<file path="src/rtl/sram_arbiter_if.sv">
// Requester-side bundle of the SRAM arbiter: the C64 host cycle and the DMA slot handshake.
interface sram_arbiter_if #(
    parameter int ADDR_WIDTH = 21
);
    logic                  host_req;
    logic                  host_we;
    logic [ADDR_WIDTH-1:0] host_addr;
    logic [7:0]            host_wdata;
    logic [7:0]            host_rdata;
    logic                  dma_req;
    logic                  dma_we;
    logic [ADDR_WIDTH-1:0] dma_addr;
    logic [7:0]            dma_wdata;
    logic [7:0]            dma_rdata;
    logic                  dma_done;
    logic                  dma_abort;

    modport master (
        output host_req, host_we, host_addr, host_wdata,
        output dma_req, dma_we, dma_addr, dma_wdata,
        input  host_rdata, dma_rdata, dma_done, dma_abort
    );

    modport slave (
        input  host_req, host_we, host_addr, host_wdata,
        input  dma_req, dma_we, dma_addr, dma_wdata,
        output host_rdata, dma_rdata, dma_done, dma_abort
    );
endinterface

</file>
<file path="src/rtl/sram_arbiter.sv">
// Shares the external 16-bit SRAM between the C64 host cycle (absolute priority)
// and one DMA requester that only uses idle gaps and is aborted when the host arrives.
module sram_arbiter #(
    parameter int ADDR_WIDTH = 21,
    parameter int WE_DELAY   = 2,
    parameter int DMA_CYCLES = 3
) (
    input  logic                  clock,
    input  logic                  _reset,
    sram_arbiter_if.slave         req,
    output logic [ADDR_WIDTH-2:0] baddress,
    input  logic [15:0]           bdata_in,
    output logic [15:0]           bdata_out,
    output logic                  bdata_oe,
    output logic                  _ce_ram,
    output logic                  _we_mem,
    output logic                  _lb,
    output logic                  _ub
);

    typedef enum logic [1:0] {
        IDLE,
        HOST,
        DMA,
        RECOVER
    } state_t;

    localparam logic [3:0] CTR_MAX     = 4'd15;
    localparam logic [3:0] WE_START    = 4'(WE_DELAY);
    localparam logic [3:0] DMA_LAST    = 4'(DMA_CYCLES - 1);
    localparam logic [3:0] DMA_WE_LAST = 4'(DMA_CYCLES - 2);

    state_t     state;
    logic [3:0] ctr;
    logic       dma_done_q;
    logic       dma_abort_q;
    logic [7:0] dma_rdata_q;
    logic [7:0] host_rdata_c;
    logic [7:0] dma_lane;

    assign dma_lane = req.dma_addr[0] ? bdata_in[15:8] : bdata_in[7:0];

    // Arbitration FSM: ctr restarts on every state entry, so the default
    // saturating increment is overridden wherever a transition happens.
    always_ff @(posedge clock or negedge _reset) begin
        if (!_reset) begin
            state       <= IDLE;
            ctr         <= 4'd0;
            dma_done_q  <= 1'b0;
            dma_abort_q <= 1'b0;
            dma_rdata_q <= 8'd0;
        end else begin
            dma_done_q  <= 1'b0;
            dma_abort_q <= 1'b0;
            if (ctr != CTR_MAX) begin
                ctr <= ctr + 4'd1;
            end
            case (state)
                IDLE: begin
                    if (req.host_req) begin
                        state <= HOST;
                        ctr   <= 4'd0;
                    end else if (req.dma_req) begin
                        state <= DMA;
                        ctr   <= 4'd0;
                    end
                end
                HOST: begin
                    if (!req.host_req) begin
                        state <= RECOVER;
                        ctr   <= 4'd0;
                    end
                end
                DMA: begin
                    // The host always wins, even against the slot's final clock.
                    if (req.host_req) begin
                        state       <= HOST;
                        ctr         <= 4'd0;
                        dma_abort_q <= 1'b1;
                    end else if (ctr == DMA_LAST) begin
                        state      <= RECOVER;
                        ctr        <= 4'd0;
                        dma_done_q <= 1'b1;
                        if (!req.dma_we) begin
                            dma_rdata_q <= dma_lane;
                        end
                    end
                end
                RECOVER: begin
                    state <= req.host_req ? HOST : IDLE;
                    ctr   <= 4'd0;
                end
                default: begin
                    state <= IDLE;
                    ctr   <= 4'd0;
                end
            endcase
        end
    end

    // SRAM pin decode from the current owner; the DMA write strobe is
    // withdrawn immediately when the host shows up mid-slot.
    always_comb begin
        baddress     = '0;
        bdata_out    = 16'd0;
        _ce_ram      = 1'b1;
        _we_mem      = 1'b1;
        _lb          = 1'b1;
        _ub          = 1'b1;
        host_rdata_c = 8'd0;
        case (state)
            HOST: begin
                baddress     = req.host_addr[ADDR_WIDTH-1:1];
                bdata_out    = {req.host_wdata, req.host_wdata};
                _ce_ram      = 1'b0;
                _we_mem      = !(req.host_we && (ctr >= WE_START));
                _lb          = req.host_addr[0];
                _ub          = !req.host_addr[0];
                host_rdata_c = req.host_addr[0] ? bdata_in[15:8] : bdata_in[7:0];
            end
            DMA: begin
                baddress  = req.dma_addr[ADDR_WIDTH-1:1];
                bdata_out = {req.dma_wdata, req.dma_wdata};
                _ce_ram   = 1'b0;
                _we_mem   = !(req.dma_we && !req.host_req &&
                              (ctr >= 4'd1) && (ctr <= DMA_WE_LAST));
                _lb       = req.dma_addr[0];
                _ub       = !req.dma_addr[0];
            end
            default: begin
                baddress = '0;
            end
        endcase
    end

    assign bdata_oe       = ~_we_mem;
    assign req.host_rdata = host_rdata_c;
    assign req.dma_rdata  = dma_rdata_q;
    assign req.dma_done   = dma_done_q;
    assign req.dma_abort  = dma_abort_q;

endmodule

</file>
<file path="src/flat_wrapper.sv">
// flat-port wrapper written by rule: the top's interface ports become plain ports
module sram_arbiter_flat 
#(
    parameter int ADDR_WIDTH = 21,
    parameter int WE_DELAY   = 2,
    parameter int DMA_CYCLES = 3
)
  (clock, _reset, baddress, bdata_in, bdata_out, bdata_oe, _ce_ram, _we_mem, _lb, _ub, req_host_req, req_host_we, req_host_addr, req_host_wdata, req_dma_req, req_dma_we, req_dma_addr, req_dma_wdata, req_host_rdata, req_dma_rdata, req_dma_done, req_dma_abort);
  sram_arbiter_if #(.ADDR_WIDTH(ADDR_WIDTH)) req_i ();
  input  logic clock;
  input  logic _reset;
  output logic [ADDR_WIDTH-2:0] baddress;
  input  logic [15:0] bdata_in;
  output logic [15:0] bdata_out;
  output logic bdata_oe;
  output logic _ce_ram;
  output logic _we_mem;
  output logic _lb;
  output logic _ub;
  input wire logic [$bits(req_i.host_req)-1:0] req_host_req;
  input wire logic [$bits(req_i.host_we)-1:0] req_host_we;
  input wire logic [$bits(req_i.host_addr)-1:0] req_host_addr;
  input wire logic [$bits(req_i.host_wdata)-1:0] req_host_wdata;
  input wire logic [$bits(req_i.dma_req)-1:0] req_dma_req;
  input wire logic [$bits(req_i.dma_we)-1:0] req_dma_we;
  input wire logic [$bits(req_i.dma_addr)-1:0] req_dma_addr;
  input wire logic [$bits(req_i.dma_wdata)-1:0] req_dma_wdata;
  output wire logic [$bits(req_i.host_rdata)-1:0] req_host_rdata;
  output wire logic [$bits(req_i.dma_rdata)-1:0] req_dma_rdata;
  output wire logic [$bits(req_i.dma_done)-1:0] req_dma_done;
  output wire logic [$bits(req_i.dma_abort)-1:0] req_dma_abort;
  assign req_i.host_req = req_host_req;
  assign req_i.host_we = req_host_we;
  assign req_i.host_addr = req_host_addr;
  assign req_i.host_wdata = req_host_wdata;
  assign req_i.dma_req = req_dma_req;
  assign req_i.dma_we = req_dma_we;
  assign req_i.dma_addr = req_dma_addr;
  assign req_i.dma_wdata = req_dma_wdata;
  assign req_host_rdata = req_i.host_rdata;
  assign req_dma_rdata = req_i.dma_rdata;
  assign req_dma_done = req_i.dma_done;
  assign req_dma_abort = req_i.dma_abort;
  sram_arbiter #(.ADDR_WIDTH(ADDR_WIDTH), .WE_DELAY(WE_DELAY), .DMA_CYCLES(DMA_CYCLES)) u_core (.clock(clock), ._reset(_reset), .req(req_i), .baddress(baddress), .bdata_in(bdata_in), .bdata_out(bdata_out), .bdata_oe(bdata_oe), ._ce_ram(_ce_ram), ._we_mem(_we_mem), ._lb(_lb), ._ub(_ub));
endmodule
</file>
<file path="config.mk">
export PLATFORM = ihp-sg13g2
export DESIGN_NAME = sram_arbiter_flat
export DESIGN_NICKNAME = d
export VERILOG_FILES = /design/src/rtl/sram_arbiter_if.sv /design/src/rtl/sram_arbiter.sv /design/src/flat_wrapper.sv
export SDC_FILE = /design/constraint.sdc
export NUM_CORES = 1
export LEC_CHECK = 0
export ABC_AREA = 0
export BUFFER_PORTS_ARGS = -buffer_cell sg13g2_buf_4
export CAP_MARGIN = 20
export CORE_AREA = 22 22 98 101
export CTS_CLUSTER_DIAMETER = 30
export DETAILED_ROUTE_END_ITERATION = 8
export DIE_AREA = 0 0 120 123
export PLACE_DENSITY = 0.92
export SLEW_MARGIN = 20
export SYNTH_ARGS = -nofsm -noshare
export SYNTH_HDL_FRONTEND = slang
export SYNTH_SLANG_ARGS = --single-unit
</file>
<file path="constraint.sdc">
create_clock -name clock -period 1.9 [get_ports clock]
set_input_delay 0 -clock clock [delete_from_list [all_inputs] [get_ports clock]]
set_output_delay 0 -clock clock [all_outputs]
set_load 0.1 [all_outputs]
</file>
* Yosys cells after proc, flatten, opt, wreduce, memory -nomap -nowiden
Index checks and enable logic that the tools add are counted.
** Storage, ports and cells
- RAM bits :: 0
- Memories :: 0
- Bits of input ports :: 80
- Register bits after elaboration :: 16
- Bits in latches :: 0
- Bits in read-only memories :: 0
** Cells by class
- Order comparisons :: 3
- $mul :: 0
- Multiplexer cells :: 28
- Eq/ne operators :: 8
- $add $sub $neg :: 1
- Bitwise operators :: 3
- Shift operators :: 0
- Div/mod/pow operators :: 0
- Reductions and logical operators :: 13
** Operators with widths (count)
- 20-bit case mux with 2 select lines :: 1
- 16-bit case mux with 2 select lines :: 1
- 4-bit 2-to-1 mux :: 6
- 8-bit 2-to-1 mux :: 3
- 4-bit case mux with 4 select lines :: 1
- 2-bit 2-to-1 mux :: 5
- 2-bit case mux with 4 select lines :: 1
- 1-bit 2-to-1 mux :: 7
- 1-bit case mux with 2 select lines :: 3
- 1-bit logical NOT :: 5
- 4-bit by 1-bit adder with 4-bit output (second input constant) :: 1
- 2-bit equality test (second input constant) :: 2
- 4-bit by 2-bit equality test with 1-bit output (second input constant) :: 1
- 4-bit by 1-bit greater-or-equal comparator with 1-bit output (second input constant) :: 1
- 4-bit by 2-bit greater-or-equal comparator with 1-bit output (second input constant) :: 1
- 4-bit by 1-bit less-or-equal comparator with 1-bit output (second input constant) :: 1
- 1-bit logical AND :: 4
- 4-bit inequality test (second input constant) :: 1
- 4-bit AND reduction :: 1
- 3-bit by 2-bit inequality test with 1-bit output (second input constant) :: 1
- 3-bit inequality test (second input constant) :: 1
- 1-bit inverter :: 3
- 3-bit AND reduction :: 1
- 2-bit by 1-bit equality test with 1-bit output (second input constant) :: 1
- other kinds (3) :: 3

* Longest topological paths before layout
Gate-level depths: netlist (run 1).
- Depth after elaboration :: 7
- Mapped depth :: 7
- Depth with buffers taken out :: 3

* Worst setup path before layout (run 1)
No wires, ideal clock.
- Path type :: reg-to-output
- Start point :: register u_core.state[0]
- End point :: output port _ub
- Buffers on the path :: 2
- Stages on the path, launching flop included :: 6
- Data arrival time :: 1852 ps
- Required time :: 1900 ps
- Path slack :: 48 ps
- Cell sequence :: dfrbpq_1 > buf_8 > nor2b_2 > buf_8 > a22oi_1 > nand2b_1
** On the way
- Longest elaborated chain between the ends :: 2
** Ends and longest elaborated chain
- start, declared :: RTL line sram_arbiter.sv:33 : state_t state;
- start signal, assigned :: RTL line sram_arbiter.sv:90 : state <= req.host_req ? HOST : IDLE;
- 2-bit equality test / 2-bit by 1-bit equality test with 1-bit output (equally long branches) :: RTL line sram_arbiter.sv:111 : case (state)
- 1-bit case mux with 2 select lines * :: RTL line sram_arbiter.sv:111
- end, declared :: RTL line flat_wrapper.sv:19 : output logic _ub;
Mark *: on every way between the ends. The rest lies on a longest branch, timed or not.

* Worst setup path in the final report (run 1)
- Start point :: register u_core.state[1]
- End point :: output port _ub
The elaborated chain is that of the path after synthesis.

==> impl_results.rst, run 1 <==
.. list-table::
   :header-rows: 1

   * - Metric
     - Value
   * - Destination of the worst register-to-register timing path
     - u_core.req.dma_rdata[0]
   * - First-pass GRT wire length
     - 13200 um
   * - Number of nets in the finished design
     - about 400
   * - Post-place instance area
     - between 4000 and 5000 um2
   * - Flip-flop and latch count after synthesis
     - 16
   * - Non-filler cells, final
     - about 320
   * - Power density over cell area
     - roughly 380 nW/um2
   * - CTS max path bufs
     - 2
   * - Area of the core
     - between 5000 and 6000 um2
   * - Clock sink total
     - 16
   * - Final sum of negative setup slack
     - 0 ns
   * - Wirelength per Cell
     - about 28 um
   * - Count of final setup violators
     - 0
   * - Maxcap violations
     - 0
   * - Post-layout min period
     - about 1.5 ns
   * - PortBufs
     - around 140
   * - Sw Share
     - between 40% and 50%
   * - Initial standard-cell utilization of the core
     - a little over two fifths
   * - Total wire length
     - 9050 um
   * - Vias
     - approximately 1600
   * - Die extent in x
     - 120 um
   * - Setup repair after global routing missed its margin
     - false
   * - Clock input transition at the sequential cells of the worst setup and hold paths
     - approximately 0.03 ns
   * - Endpoint with the worst hold slack
     - u_core.state[1]
   * - Net count after synthesis
     - between 200 and 300
   * - Required time at the endpoint of the critical path
     - around 1.9 ns
   * - GP Congestion
     - approximately 0.66
   * - Die Area
     - roughly 15000 um2
   * - Fin Hold WS
     - around 0.070 ns
   * - Placed cell count
     - 315
   * - Final Instance Area
     - 4380 um2
   * - Number of antenna violations at the first check in global routing
     - 0
   * - Multi-input logic area
     - roughly 1200 um2
   * - Area of the mapped netlist
     - ~2400 um2
   * - Chip Height
     - 123 um
   * - Final routed DRC violation total
     - 0
   * - Clk pwr share
     - around a tenth
   * - Synth warnings
     - 1
   * - Tcrit/Tclk final
     - 81.4%
   * - Worst clock skew on the final layout
     - between 0.002 and 0.003 ns
   * - Syn Area/Cell
     - between 10 and 15 um2
   * - Final setup slack of the worst path
     - ~0.35 ns
   * - Type of origin of the critical path
     - register
   * - Cell at the root of the clock tree
     - sg13g2_buf_4
   * - Site Rows
     - 20
   * - Synthesized-area fraction occupied by and/or/nand/nor cells
     - roughly 19%
   * - Net Sw Power
     - 775 uW
   * - Arrival time of the worst setup path
     - between 1.5 and 2 ns
   * - H-tree Lvls
     - 2
   * - Share of layout cells above drive strength 1
     - a little under half
   * - Worst Reg2Reg Path Length in Cells
     - 3
   * - Final hold violation count
     - 0
   * - Worst hold path startpoint
     - req_dma_req
   * - DP HPWL
     - 8210 um
   * - Register area
     - between 700 and 800 um2
   * - Number of standard cells after synthesis
     - 180
   * - Clk Latency, worst-skew pair
     - between 0.15 and 0.2 ns
   * - Timing-limited maximum frequency
     - approximately 650 MHz
   * - Worst-case register-to-register setup slack
     - about 0.84 ns
   * - I/O Pins
     - between 100 and 150
   * - Number of library cell types mapped by synthesis
     - 24
   * - Synthesized-area fraction occupied by xor and xnor cells
     - 0%
   * - Largest net degree at the start of global routing
     - 9
   * - Number of CTS-inserted buffers
     - 5
   * - Iteration-0 DRC Markers
     - 73
   * - Critical path class
     - register to output pin
   * - Multiplexer area fraction after synthesis
     - 12.2%
   * - FF-to-FF Start
     - u_core.ctr[1]
   * - Combinational share of power
     - 59.4%
   * - Result of the run
     - completed
   * - Final Max Slew Viols
     - 0
   * - Overall global routing resource usage
     - between 8 and 9%
   * - Worst min-delay path class
     - primary input to register
   * - Leakage dissipation
     - 133 nW
   * - Post-synthesis compound-gate area fraction
     - about a fifth
   * - Gates resized, CTS repair
     - 0
   * - Post-synthesis sequential area ratio
     - 32.8%
   * - Hold depth
     - 3
   * - Layout area overhead
     - 83.6%
   * - Via-to-Cell Ratio
     - 5.11
   * - Number of max-fanout violations in the final report
     - 0
   * - First drt pass iteration count
     - 4
   * - Post-layout power
     - about 1.7 mW
   * - Normalized max-slew margin
     - 91.4%
   * - VDD IR-drop max
     - slightly above 3 mV
   * - Fillers
     - around 250
   * - Tap Count
     - 0
   * - Vias in the first global route
     - 1728
   * - Critical path capture point type
     - output pin
   * - Combinational family with the most area after synthesis
     - simple AND/OR/NAND/NOR gates
   * - Remaining number of nets flagged by the antenna check after routing
     - 0
   * - Actual transition at the worst max-transition pin
     - 0.216 ns
   * - Final core occ
     - around three quarters
   * - Remaining global-route overflow
     - 0
   * - Worst-path maximum fanout
     - 8
   * - Portion of total power attributed to sequential cells
     - 30.6%
   * - Number of antenna cells inserted
     - 0
   * - Worst slack, placed
     - roughly 0.59 ns
   * - Cell internal pwr
     - just under 900 uW
   * - Clock tree from TritonCTS
     - built
-- cells in the final DEF (no fill, tap or decap) --
master                instances
sg13g2_nor3_1                 4
sg13g2_a22oi_1               30
sg13g2_nor2b_2                1
sg13g2_mux2_1                16
sg13g2_nand3b_1               1
sg13g2_nand3_1                3
sg13g2_buf_1                 17
sg13g2_nor4_1                 1
sg13g2_nor2_1                 5
sg13g2_nor4_2                 1
sg13g2_and2_1                 2
sg13g2_nand2b_1               5
sg13g2_and4_1                 2
sg13g2_nor2b_1                5
sg13g2_or3_1                  1
sg13g2_dlygate4sd3_1          1
sg13g2_o21ai_1                2
sg13g2_nand2_1               19
sg13g2_inv_1                 33
sg13g2_dfrbpq_1              16
sg13g2_buf_4                143
sg13g2_a21oi_1               12
sg13g2_or4_1                  1
-- per-layer routing --
metal / wire length (um) / global-route usage, % / vias to the layer above
Metal2: 4910 / 21.0 / 712
Metal3: 4010 / 13.4 / 31
Metal4: 127 / 0 / 0
Metal1: - / - / 897
Metal5: 0 / 0 / -
-- repair_timing --
action                    4_1_cts  5_1_grt
hold endpoints to repair        2        0
setup buffers                   0        0
hold buffers                    1        0
-- power groups by stage --
stage / clock network, mW / logic (mW) / registers, mW
after floorplan: 0 / 0.639 / 0.556
after detailed placement: 0 / 0.986 / 0.513
final: 0.165 / 0.986 / 0.508
after global routing: 0.179 / 1.02 / 0.511
after CTS: 0.169 / 0.989 / 0.508
after global placement: 0 / 0.977 / 0.511
-- cell usage after synthesis --
cell             number  area share, %
sg13g2_or4_1          1           0.61
sg13g2_buf_1          9            2.7
sg13g2_dfrbpq_1      16             33
sg13g2_o21ai_1        2           0.76
sg13g2_nand2_1       19            5.8
sg13g2_buf_8          3            3.0
sg13g2_nor4_1         1           0.46
sg13g2_nor4_2         1           0.91
sg13g2_inv_1         33            7.5
sg13g2_buf_2          6            2.3
sg13g2_nor2_1         5            1.5
sg13g2_nand3_1        3            1.1
sg13g2_nand2b_1       5            1.9
sg13g2_and4_1         2            1.2
sg13g2_nor3_1         4            1.5
sg13g2_and2_1         2           0.76
sg13g2_nand3b_1       1           0.53
sg13g2_a22oi_1       30             14
sg13g2_buf_4          2            1.2
sg13g2_nor2b_2        1           0.53
sg13g2_mux2_1        16             12
sg13g2_nor2b_1        5            1.9
sg13g2_a21oi_1       12            4.6
sg13g2_or3_1          1           0.53
-- sequential cells by signal (all words and copies together), names as in the netlist --
name,flops
u_core.ctr,4
u_core.req.dma_abort,1
u_core.req.dma_done,1
u_core.req.dma_rdata,8
u_core.state,2
-- worst max-delay path: stages, from the launching register on --
cell and delay, ns:
sg13g2_dfrbpq_1 0.23, sg13g2_buf_1 0.14, sg13g2_nor2b_1 0.18, sg13g2_buf_1 0.20, sg13g2_buf_1 0.21, sg13g2_a22oi_1 0.16, sg13g2_nand2b_1 0.07, sg13g2_buf_4 0.17
-- cell type report --
class,count,area share (%)
timing repair buffer,156,48.9
multi-input combinational,111,27.5
sequential,16,17.9
inverter,33,4.10
clock buffer,5,1.66
-- cells by family after synthesis --
kind of cell / after synthesis
buffers and inverters: 53
AO/OA/AOI/OAI: 44
flip-flops: 16
AND/OR/NAND/NOR: 51
multiplexers: 16
-- worst max-delay path by stage --
stage | start | endpoint | cells after the start
floorplan | u_core.state[0] | _ub | 5
finish | u_core.state[1] | _ub | 7
global placement | u_core.state[1] | _ub | 7
global route | u_core.state[1] | bdata_out[11] | 7
CTS | u_core.state[1] | _ub | 7
detailed placement | u_core.state[1] | _ub | 7
Power figures use the tool's default switching activity.
==> run 2: changes to the inputs <==
--- a/config.mk
+++ b/config.mk
@@ -8,11 +8,11 @@
 export ABC_AREA = 0
 export BUFFER_PORTS_ARGS = -buffer_cell sg13g2_buf_4
 export CAP_MARGIN = 20
-export CORE_AREA = 22 22 98 101
+export CORE_AREA = 22 22 105 108
 export CTS_CLUSTER_DIAMETER = 30
 export DETAILED_ROUTE_END_ITERATION = 8
-export DIE_AREA = 0 0 120 123
-export PLACE_DENSITY = 0.92
+export DIE_AREA = 0 0 127 130
+export PLACE_DENSITY = 0.82
 export SLEW_MARGIN = 20
 export SYNTH_ARGS = -nofsm -noshare
 export SYNTH_HDL_FRONTEND = slang
==> constraint.sdc (replaced) <==
create_clock -name clock -period 1.32 [get_ports clock]
set_input_delay 0 -clock clock [delete_from_list [all_inputs] [get_ports clock]]
set_output_delay 0 -clock clock [all_outputs]
set_load 0.1 [all_outputs]
==> impl_results.rst, run 2 (synthesis results as in run 1) <==
.. list-table::
   :header-rows: 1

   * - Metric
     - Value
   * - Max FFs per register
     - 8 (unchanged)
   * - Kind of cell adding the most delay to the critical path
     - buffers and inverters
   * - Top library cells by usage in the layout, fill and taps aside
     - sg13g2_buf_4, sg13g2_inv_1, sg13g2_a22oi_1
   * - Share of layout cells above drive strength 1
     - 45.6% (+0.39 points)
   * - Wire length on Metal2
     - 4700 um (-4.3%)
   * - Timing-limited maximum frequency
     - approximately 800 MHz
   * - Number of antenna violations at the first check in global routing
     - 0 (unchanged)
   * - Launching instance or port of the critical path
     - u_core.state[1]
   * - Worst-case register-to-register setup slack
     - 0.28 ns (-0.56 ns)
   * - Power density over cell area
     - 543 nW/um2 (+44%)
   * - Tap Count
     - 0 (unchanged)
   * - Remaining global-route overflow
     - 0 (unchanged)
   * - H-tree Lvls
     - 2 (unchanged)
   * - Die extent in x
     - 127 um (+5.8%)
   * - Worst clock skew on the final layout
     - 0.00530 ns (+0.00260 ns)
   * - Number of antenna cells inserted
     - 0 (unchanged)
   * - Post-layout min period
     - around 1.3 ns
   * - I/O Pins
     - 139 (unchanged)
   * - Commonest non-fill, non-tap cell in the layout
     - sg13g2_buf_4
   * - Total wire length
     - 9180 um (+1.4%)
   * - Final Max Slew Viols
     - 0 (unchanged)
   * - Capture point of the worst path
     - baddress[4]
   * - Iteration-0 DRC Markers
     - 47 (-36%)
   * - Clock sink total
     - 16 (unchanged)
   * - Arrival time of the worst setup path
     - 1.25 ns (-0.30 ns)
   * - Number of nets in the finished design
     - 409 (+1.5%)
   * - Post-layout power
     - 2.43 mW (+46%)
   * - Hold depth
     - 3 (unchanged)
   * - First drt pass iteration count
     - 4 (unchanged)
   * - Count of final setup violators
     - 0 (unchanged)
   * - Largest net degree at the start of global routing
     - 9 (unchanged)
   * - Final routed DRC violation total
     - 0 (unchanged)
   * - Die Area
     - 16500 um2 (+12%)
   * - Worst-path maximum fanout
     - 8 (unchanged)
   * - Number of max-fanout violations in the final report
     - 0 (unchanged)
   * - Placed cell count
     - 319 (+1.3%)
   * - FF-to-FF Start
     - u_core.ctr[1]
   * - Tcrit/Tclk final
     - roughly 95%
   * - Critical path class
     - register to output pin
   * - Critical-path cell list
     - buf_1 -> nor2b_1 -> buf_2 -> buf_4 -> buf_1 -> a22oi_1 -> inv_1 -> buf_8
   * - Wirelength per Cell
     - 28.1 um (-0.44%)
   * - Maxcap violations
     - 0 (unchanged)
   * - Critical path capture point type
     - output pin
   * - GP Congestion
     - 0.672 (+2.3%)
   * - Clk Latency, worst-skew pair
     - 0.19 ns (about the same)
   * - Metal3 routed wirelength
     - 4450 um (+11%)
   * - Critical path depth in cells
     - 8 (+1)
   * - Clock input transition at the sequential cells of the worst setup and hold paths
     - 0.04 ns (about the same)
   * - Normalized max-slew margin
     - 90.8% (-0.57 points)
   * - Destination of the worst register-to-register timing path
     - u_core.req.dma_rdata[7]
   * - Non-filler cells, final
     - 327 (+1.9%)
   * - VDD IR-drop max
     - 4.17 mV (+34%)
   * - Via-to-Cell Ratio
     - 4.98 (-2.5%)
   * - Worst stage delay on the critical path
     - 0.22 ns (about the same)
   * - Chip Height
     - 130 um (+5.7%)
   * - Worst Reg2Reg Path Length in Cells
     - 3 (unchanged)
   * - Area of the core
     - 6870 um2 (+20%)
   * - Most frequent CP cell
     - sg13g2_buf_1
   * - DP HPWL
     - 8150 um (-0.73%)
   * - Clock tree from TritonCTS
     - built
   * - Initial standard-cell utilization of the core
     - 34.8% (-6.9 points)
   * - First-pass GRT wire length
     - 13000 um (-1.6%)
   * - Type of origin of the critical path
     - register
   * - Site Rows
     - 22 (+10%)
   * - Result of the run
     - completed
   * - PortBufs
     - 138 (unchanged)
   * - Actual transition at the worst max-transition pin
     - 0.230 ns (+0.0143 ns)
   * - Number of CTS-inserted buffers
     - 5 (unchanged)
   * - Layout area overhead
     - 87.1%
   * - Worst min-delay path class
     - primary input to register
   * - Vias in the first global route
     - 1700 (-1.6%)
   * - Leakage dissipation
     - 194 nW (+46%)
   * - Remaining number of nets flagged by the antenna check after routing
     - 0 (unchanged)
   * - Sum of buffers and inverters on the critical path
     - 6 (+2)
   * - Cell at the root of the clock tree
     - sg13g2_buf_4
   * - Overall global routing resource usage
     - 7.49% (-0.91 points)
   * - Routed length on Metal4
     - 35 um (-72%)
   * - Final hold violation count
     - 0 (unchanged)
   * - Required time at the endpoint of the critical path
     - 1.32 ns (-0.58 ns)
   * - Vias
     - 1629 (-0.67%)
   * - CTS max path bufs
     - 2 (unchanged)
   * - Master of the slowest instance on the critical path
     - sg13g2_dfrbpq_2
run 2: cell types whose count changed in the layout (fill, tap and decap cells not counted), sizes merged:
cell / delta
buf: +6
run 2: how the worst min path moves through the flow:
stage,start,end,slack [ns]
floorplan,_reset,u_core.ctr[0],0.1
global placement,_reset,u_core.ctr[0],0.20
detailed placement,_reset,u_core.req.dma_done,0.20
CTS,req_dma_req,u_core.state[1],0.05
global route,req_dma_req,u_core.state[1],0.05
finish,req_dma_req,u_core.state[1],0.05
run 2: worst register-to-register path: stages, from the launching register on:
cell,delay [ns]
sg13g2_dfrbpq_1,0.25
sg13g2_nor2b_1,0.15
sg13g2_and4_1,0.32
sg13g2_mux2_1,0.20
run 2: area by class of cell:
type	instances	area [um2]
Multi-Input combinational cell	111	1200
Clock buffer	5	72.6
Fill cell	360	2400
Inverter	33	180
Timing Repair Buffer	162	2220
Sequential cell	16	786
run 2: what timing repair did:
action,4_1_cts,5_1_grt
gates resized for setup,0,6
setup buffers,0,2
hold endpoints to repair,1,0
hold buffers,1,0
setup endpoints to repair,0,24
run 2: power breakdown:
| group | switching [mW] | internal (mW) |
|---|---|---|
| Sequential | 0.0268 | 0.706 |
| Clock | 0.112 | 0.139 |
| Combinational | 0.994 | 0.449 |
run 2: per-layer routing:
layer	vias up	share of wire, %	GRT usage [%]
Metal1	910	-	-
Metal2	705	51	17.3
Metal3	14	48	13.1
Metal4	0	0.38	0
Metal5	-	0	0
run 2: stage by stage:
| stage | setup slack [ns] | setup TNS, ns | utilization (%) | hold WS (ns) | cell area, um2 |
|---|---|---|---|---|---|
| after floorplan | -0.522 | -0.522 | - | 0.0970 | 2400 |
| after global placement | 0.285 | 0 | 63.0 | 0.198 | 4330 |
| after detailed placement | 0.227 | 0 | 63.0 | 0.198 | 4330 |
| after CTS | 0.0172 | 0 | 64.3 | 0.0461 | 4420 |
| after global routing | -0.00928 | -0.00928 | 65.1 | 0.0521 | 4470 |
| final | 0.0696 | 0 | 65.1 | 0.0528 | 4470 |
==> run 3: changes to the inputs <==
--- a/config.mk
+++ b/config.mk
@@ -7,7 +7,6 @@
 export LEC_CHECK = 0
 export ABC_AREA = 0
 export BUFFER_PORTS_ARGS = -buffer_cell sg13g2_buf_4
-export CAP_MARGIN = 20
 export CORE_AREA = 22 22 105 108
 export CTS_CLUSTER_DIAMETER = 30
 export DETAILED_ROUTE_END_ITERATION = 8
==> constraint.sdc (replaced) <==
create_clock -name clock -period 1.32 [get_ports clock]
set_input_delay 0.066 -clock clock [delete_from_list [all_inputs] [get_ports clock]]
set_output_delay 0.066 -clock clock [all_outputs]
set_load 0.1 [all_outputs]
==> impl_results.rst, run 3 (synthesis results as in run 1) <==
.. list-table::
   :header-rows: 1

   * - Metric
     - Value
   * - Required time at the endpoint of the critical path
     - 1.25 ns (-0.07 ns)
   * - Critical path class
     - register to output pin
   * - Count of final setup violators
     - 0 (unchanged)
   * - Vias in the first global route
     - 1750 (+2.9%)
   * - Post-layout min period
     - 1.25 ns (-0.000552 ns)
   * - Placed cell count
     - 319 (unchanged)
   * - Most frequent CP cell
     - sg13g2_nand2b_1
   * - Final Instance Area
     - 4440 um2 (-0.69%)
   * - CTS max path bufs
     - 2 (unchanged)
   * - Critical path depth in cells
     - 5 (-3)
   * - Die Area
     - 16500 um2 (unchanged)
   * - Final routed DRC violation total
     - 0 (unchanged)
   * - Site Rows
     - 22 (unchanged)
   * - Vias
     - 1646 (+1.0%)
   * - Sum of buffers and inverters on the critical path
     - 2 (-4)
   * - Iteration-0 DRC Markers
     - 57 (+21%)
   * - Normalized max-slew margin
     - 90.1% (-0.74 points)
   * - Layout area overhead
     - 85.8%
   * - Critical path capture point type
     - output pin
   * - Hold buffer count at CTS
     - 0 (-1)
   * - VDD IR-drop max
     - 7.74 mV (+86%)
   * - Total wire length
     - 9180 um (about the same)
   * - Timing-limited maximum frequency
     - 800 MHz (about the same)
   * - Share of layout cells above drive strength 1
     - 48.9% (+3.4 points)
   * - Worst-path maximum fanout
     - 7 (-1)
   * - Number of max-fanout violations in the final report
     - 0 (unchanged)
   * - GP Congestion
     - 0.653 (-2.7%)
   * - First drt pass iteration count
     - 4 (unchanged)
   * - Kind of cell adding the most delay to the critical path
     - simple AND/OR/NAND/NOR gates
   * - PortBufs
     - 138 (unchanged)
   * - Remaining number of nets flagged by the antenna check after routing
     - 0 (unchanged)
   * - Wirelength per Cell
     - 28.2 um (+0.58%)
   * - Tcrit/Tclk final
     - 94.7% (about the same)
   * - Result of the run
     - completed
   * - Leakage dissipation
     - 194 nW (+0.30%)
   * - Actual transition at the worst max-transition pin
     - 0.249 ns (+0.0186 ns)
   * - Remaining global-route overflow
     - 0 (unchanged)
   * - Top library cells by usage in the layout, fill and taps aside
     - sg13g2_buf_4, sg13g2_a22oi_1, sg13g2_inv_1
   * - Number of antenna cells inserted
     - 0 (unchanged)
   * - Final Max Slew Viols
     - 0 (unchanged)
   * - Critical-path cell list
     - buf_1 -> nand2b_1 -> nor4_1 -> nand2b_1 -> buf_4
   * - Cell at the root of the clock tree
     - sg13g2_buf_4
   * - Largest net degree at the start of global routing
     - 9 (unchanged)
   * - Final hold violation count
     - 0 (unchanged)
   * - I/O Pins
     - 139 (unchanged)
   * - Worst-case register-to-register setup slack
     - 0.20 ns (-0.08 ns)
   * - Area of the core
     - 6870 um2 (unchanged)
   * - Worst clock skew on the final layout
     - 0.00717 ns (+0.00187 ns)
   * - Commonest non-fill, non-tap cell in the layout
     - sg13g2_buf_4
   * - Number of CTS-inserted buffers
     - 5 (unchanged)
   * - Clock input transition at the sequential cells of the worst setup and hold paths
     - 0.04 ns (about the same)
   * - Master of the slowest instance on the critical path
     - sg13g2_nor4_1
   * - Max FFs per register
     - 8 (unchanged)
   * - Clock tree from TritonCTS
     - built
   * - Arrival time of the worst setup path
     - 1.18 ns (-0.07 ns)
   * - Clock sink total
     - 16 (unchanged)
   * - H-tree Lvls
     - 2 (unchanged)
   * - Number of antenna violations at the first check in global routing
     - 0 (unchanged)
   * - Worst min-delay path class
     - primary input to asynchronous set/reset pin
   * - Worst stage delay on the critical path
     - 0.22 ns (about the same)
   * - First-pass GRT wire length
     - 13000 um (-0.11%)
   * - Post-place instance area
     - 4350 um2 (+0.46%)
   * - Worst Reg2Reg Path Length in Cells
     - 4 (+1)
   * - DP HPWL
     - 8260 um (+1.4%)
   * - Initial standard-cell utilization of the core
     - 34.8% (unchanged)
   * - Die extent in x
     - 127 um (unchanged)
   * - Tap Count
     - 0 (unchanged)
   * - Non-filler cells, final
     - 325 (-0.61%)
   * - Power density over cell area
     - 544 nW/um2 (+0.17%)
   * - Via-to-Cell Ratio
     - 5.06 (+1.7%)
   * - Number of nets in the finished design
     - 407 (-0.49%)
   * - Maxcap violations
     - 0 (unchanged)
   * - Post-layout power
     - 2.41 mW (-0.52%)
   * - Type of origin of the critical path
     - register
   * - Overall global routing resource usage
     - 7.43% (-0.055 points)
   * - Clk Latency, worst-skew pair
     - 0.18 ns (about the same)
   * - Chip Height
     - 130 um (unchanged)
-- run 3: cell count changes in the layout (fill, tap and decap cells not counted), sizes merged --
cell | before | now
buf | 166 | 165
dlygate4sd3 | 1 | 0
-- run 3: power breakdown --
group          switching (mW)  internal (mW)
Clock                   0.102          0.138
Combinational           0.998          0.443
Sequential             0.0260          0.707
Total                    1.13           1.29
-- run 3: metrics by stage --
step	setup WS (ns)	util, %	hold WS (ns)	TNS [ns]
after detailed placement	0.219	63.3	0.269	0
final	0.0702	64.6	0.0872	0
after global routing	-0.0120	64.6	0.0870	-0.0120
after floorplan	-0.588	-	0.163	-0.588
after global placement	0.240	63.3	0.270	0
after CTS	0.00307	64.4	0.0821	0
-- run 3: worst register-to-register path, delay by kind of cell, from the launching register on --
kind,cells,stage delay [ns]
DFF,1,0.21
muxes,1,0.21
and+or+nand+nor,2,0.43
buffers and inverters,1,0.15
-- run 3: final timing paths --
kind	from	to
min in group clock	req_dma_req	u_core.state[1]
max in group asynchronous	_reset	u_core.ctr[1]
setup / recovery	u_core.state[1]	bdata_oe
setup reg to reg	u_core.state[1]	u_core.req.dma_rdata[7]
hold reg to reg	u_core.req.dma_rdata[2]	u_core.req.dma_rdata[2]
hold / removal	_reset	u_core.ctr[0]
-- run 3: area by class of cell --
class	count	area, um2
Fill cell	368	2430
Timing Repair Buffer	160	2180
Multi-Input combinational cell	111	1210
Sequential cell	16	786
Inverter	33	194
Clock buffer	5	72.6
-- run 3: layer usage --
metal   part of all wire (%)  routed length (um)  global-route usage, %  vias up
Metal5                     0                   0                      0        -
Metal4                   2.6                 242                      0        0
Metal3                    48                4400                   12.7       34
Metal2                    49                4540                   17.6      707
Metal1                     -                   -                      -      905
-- run 3: repair_timing --
item                       in CTS  in global routing
setup endpoints to repair       0                 20
setup buffers                   0                  1
gates resized for setup         0                  4
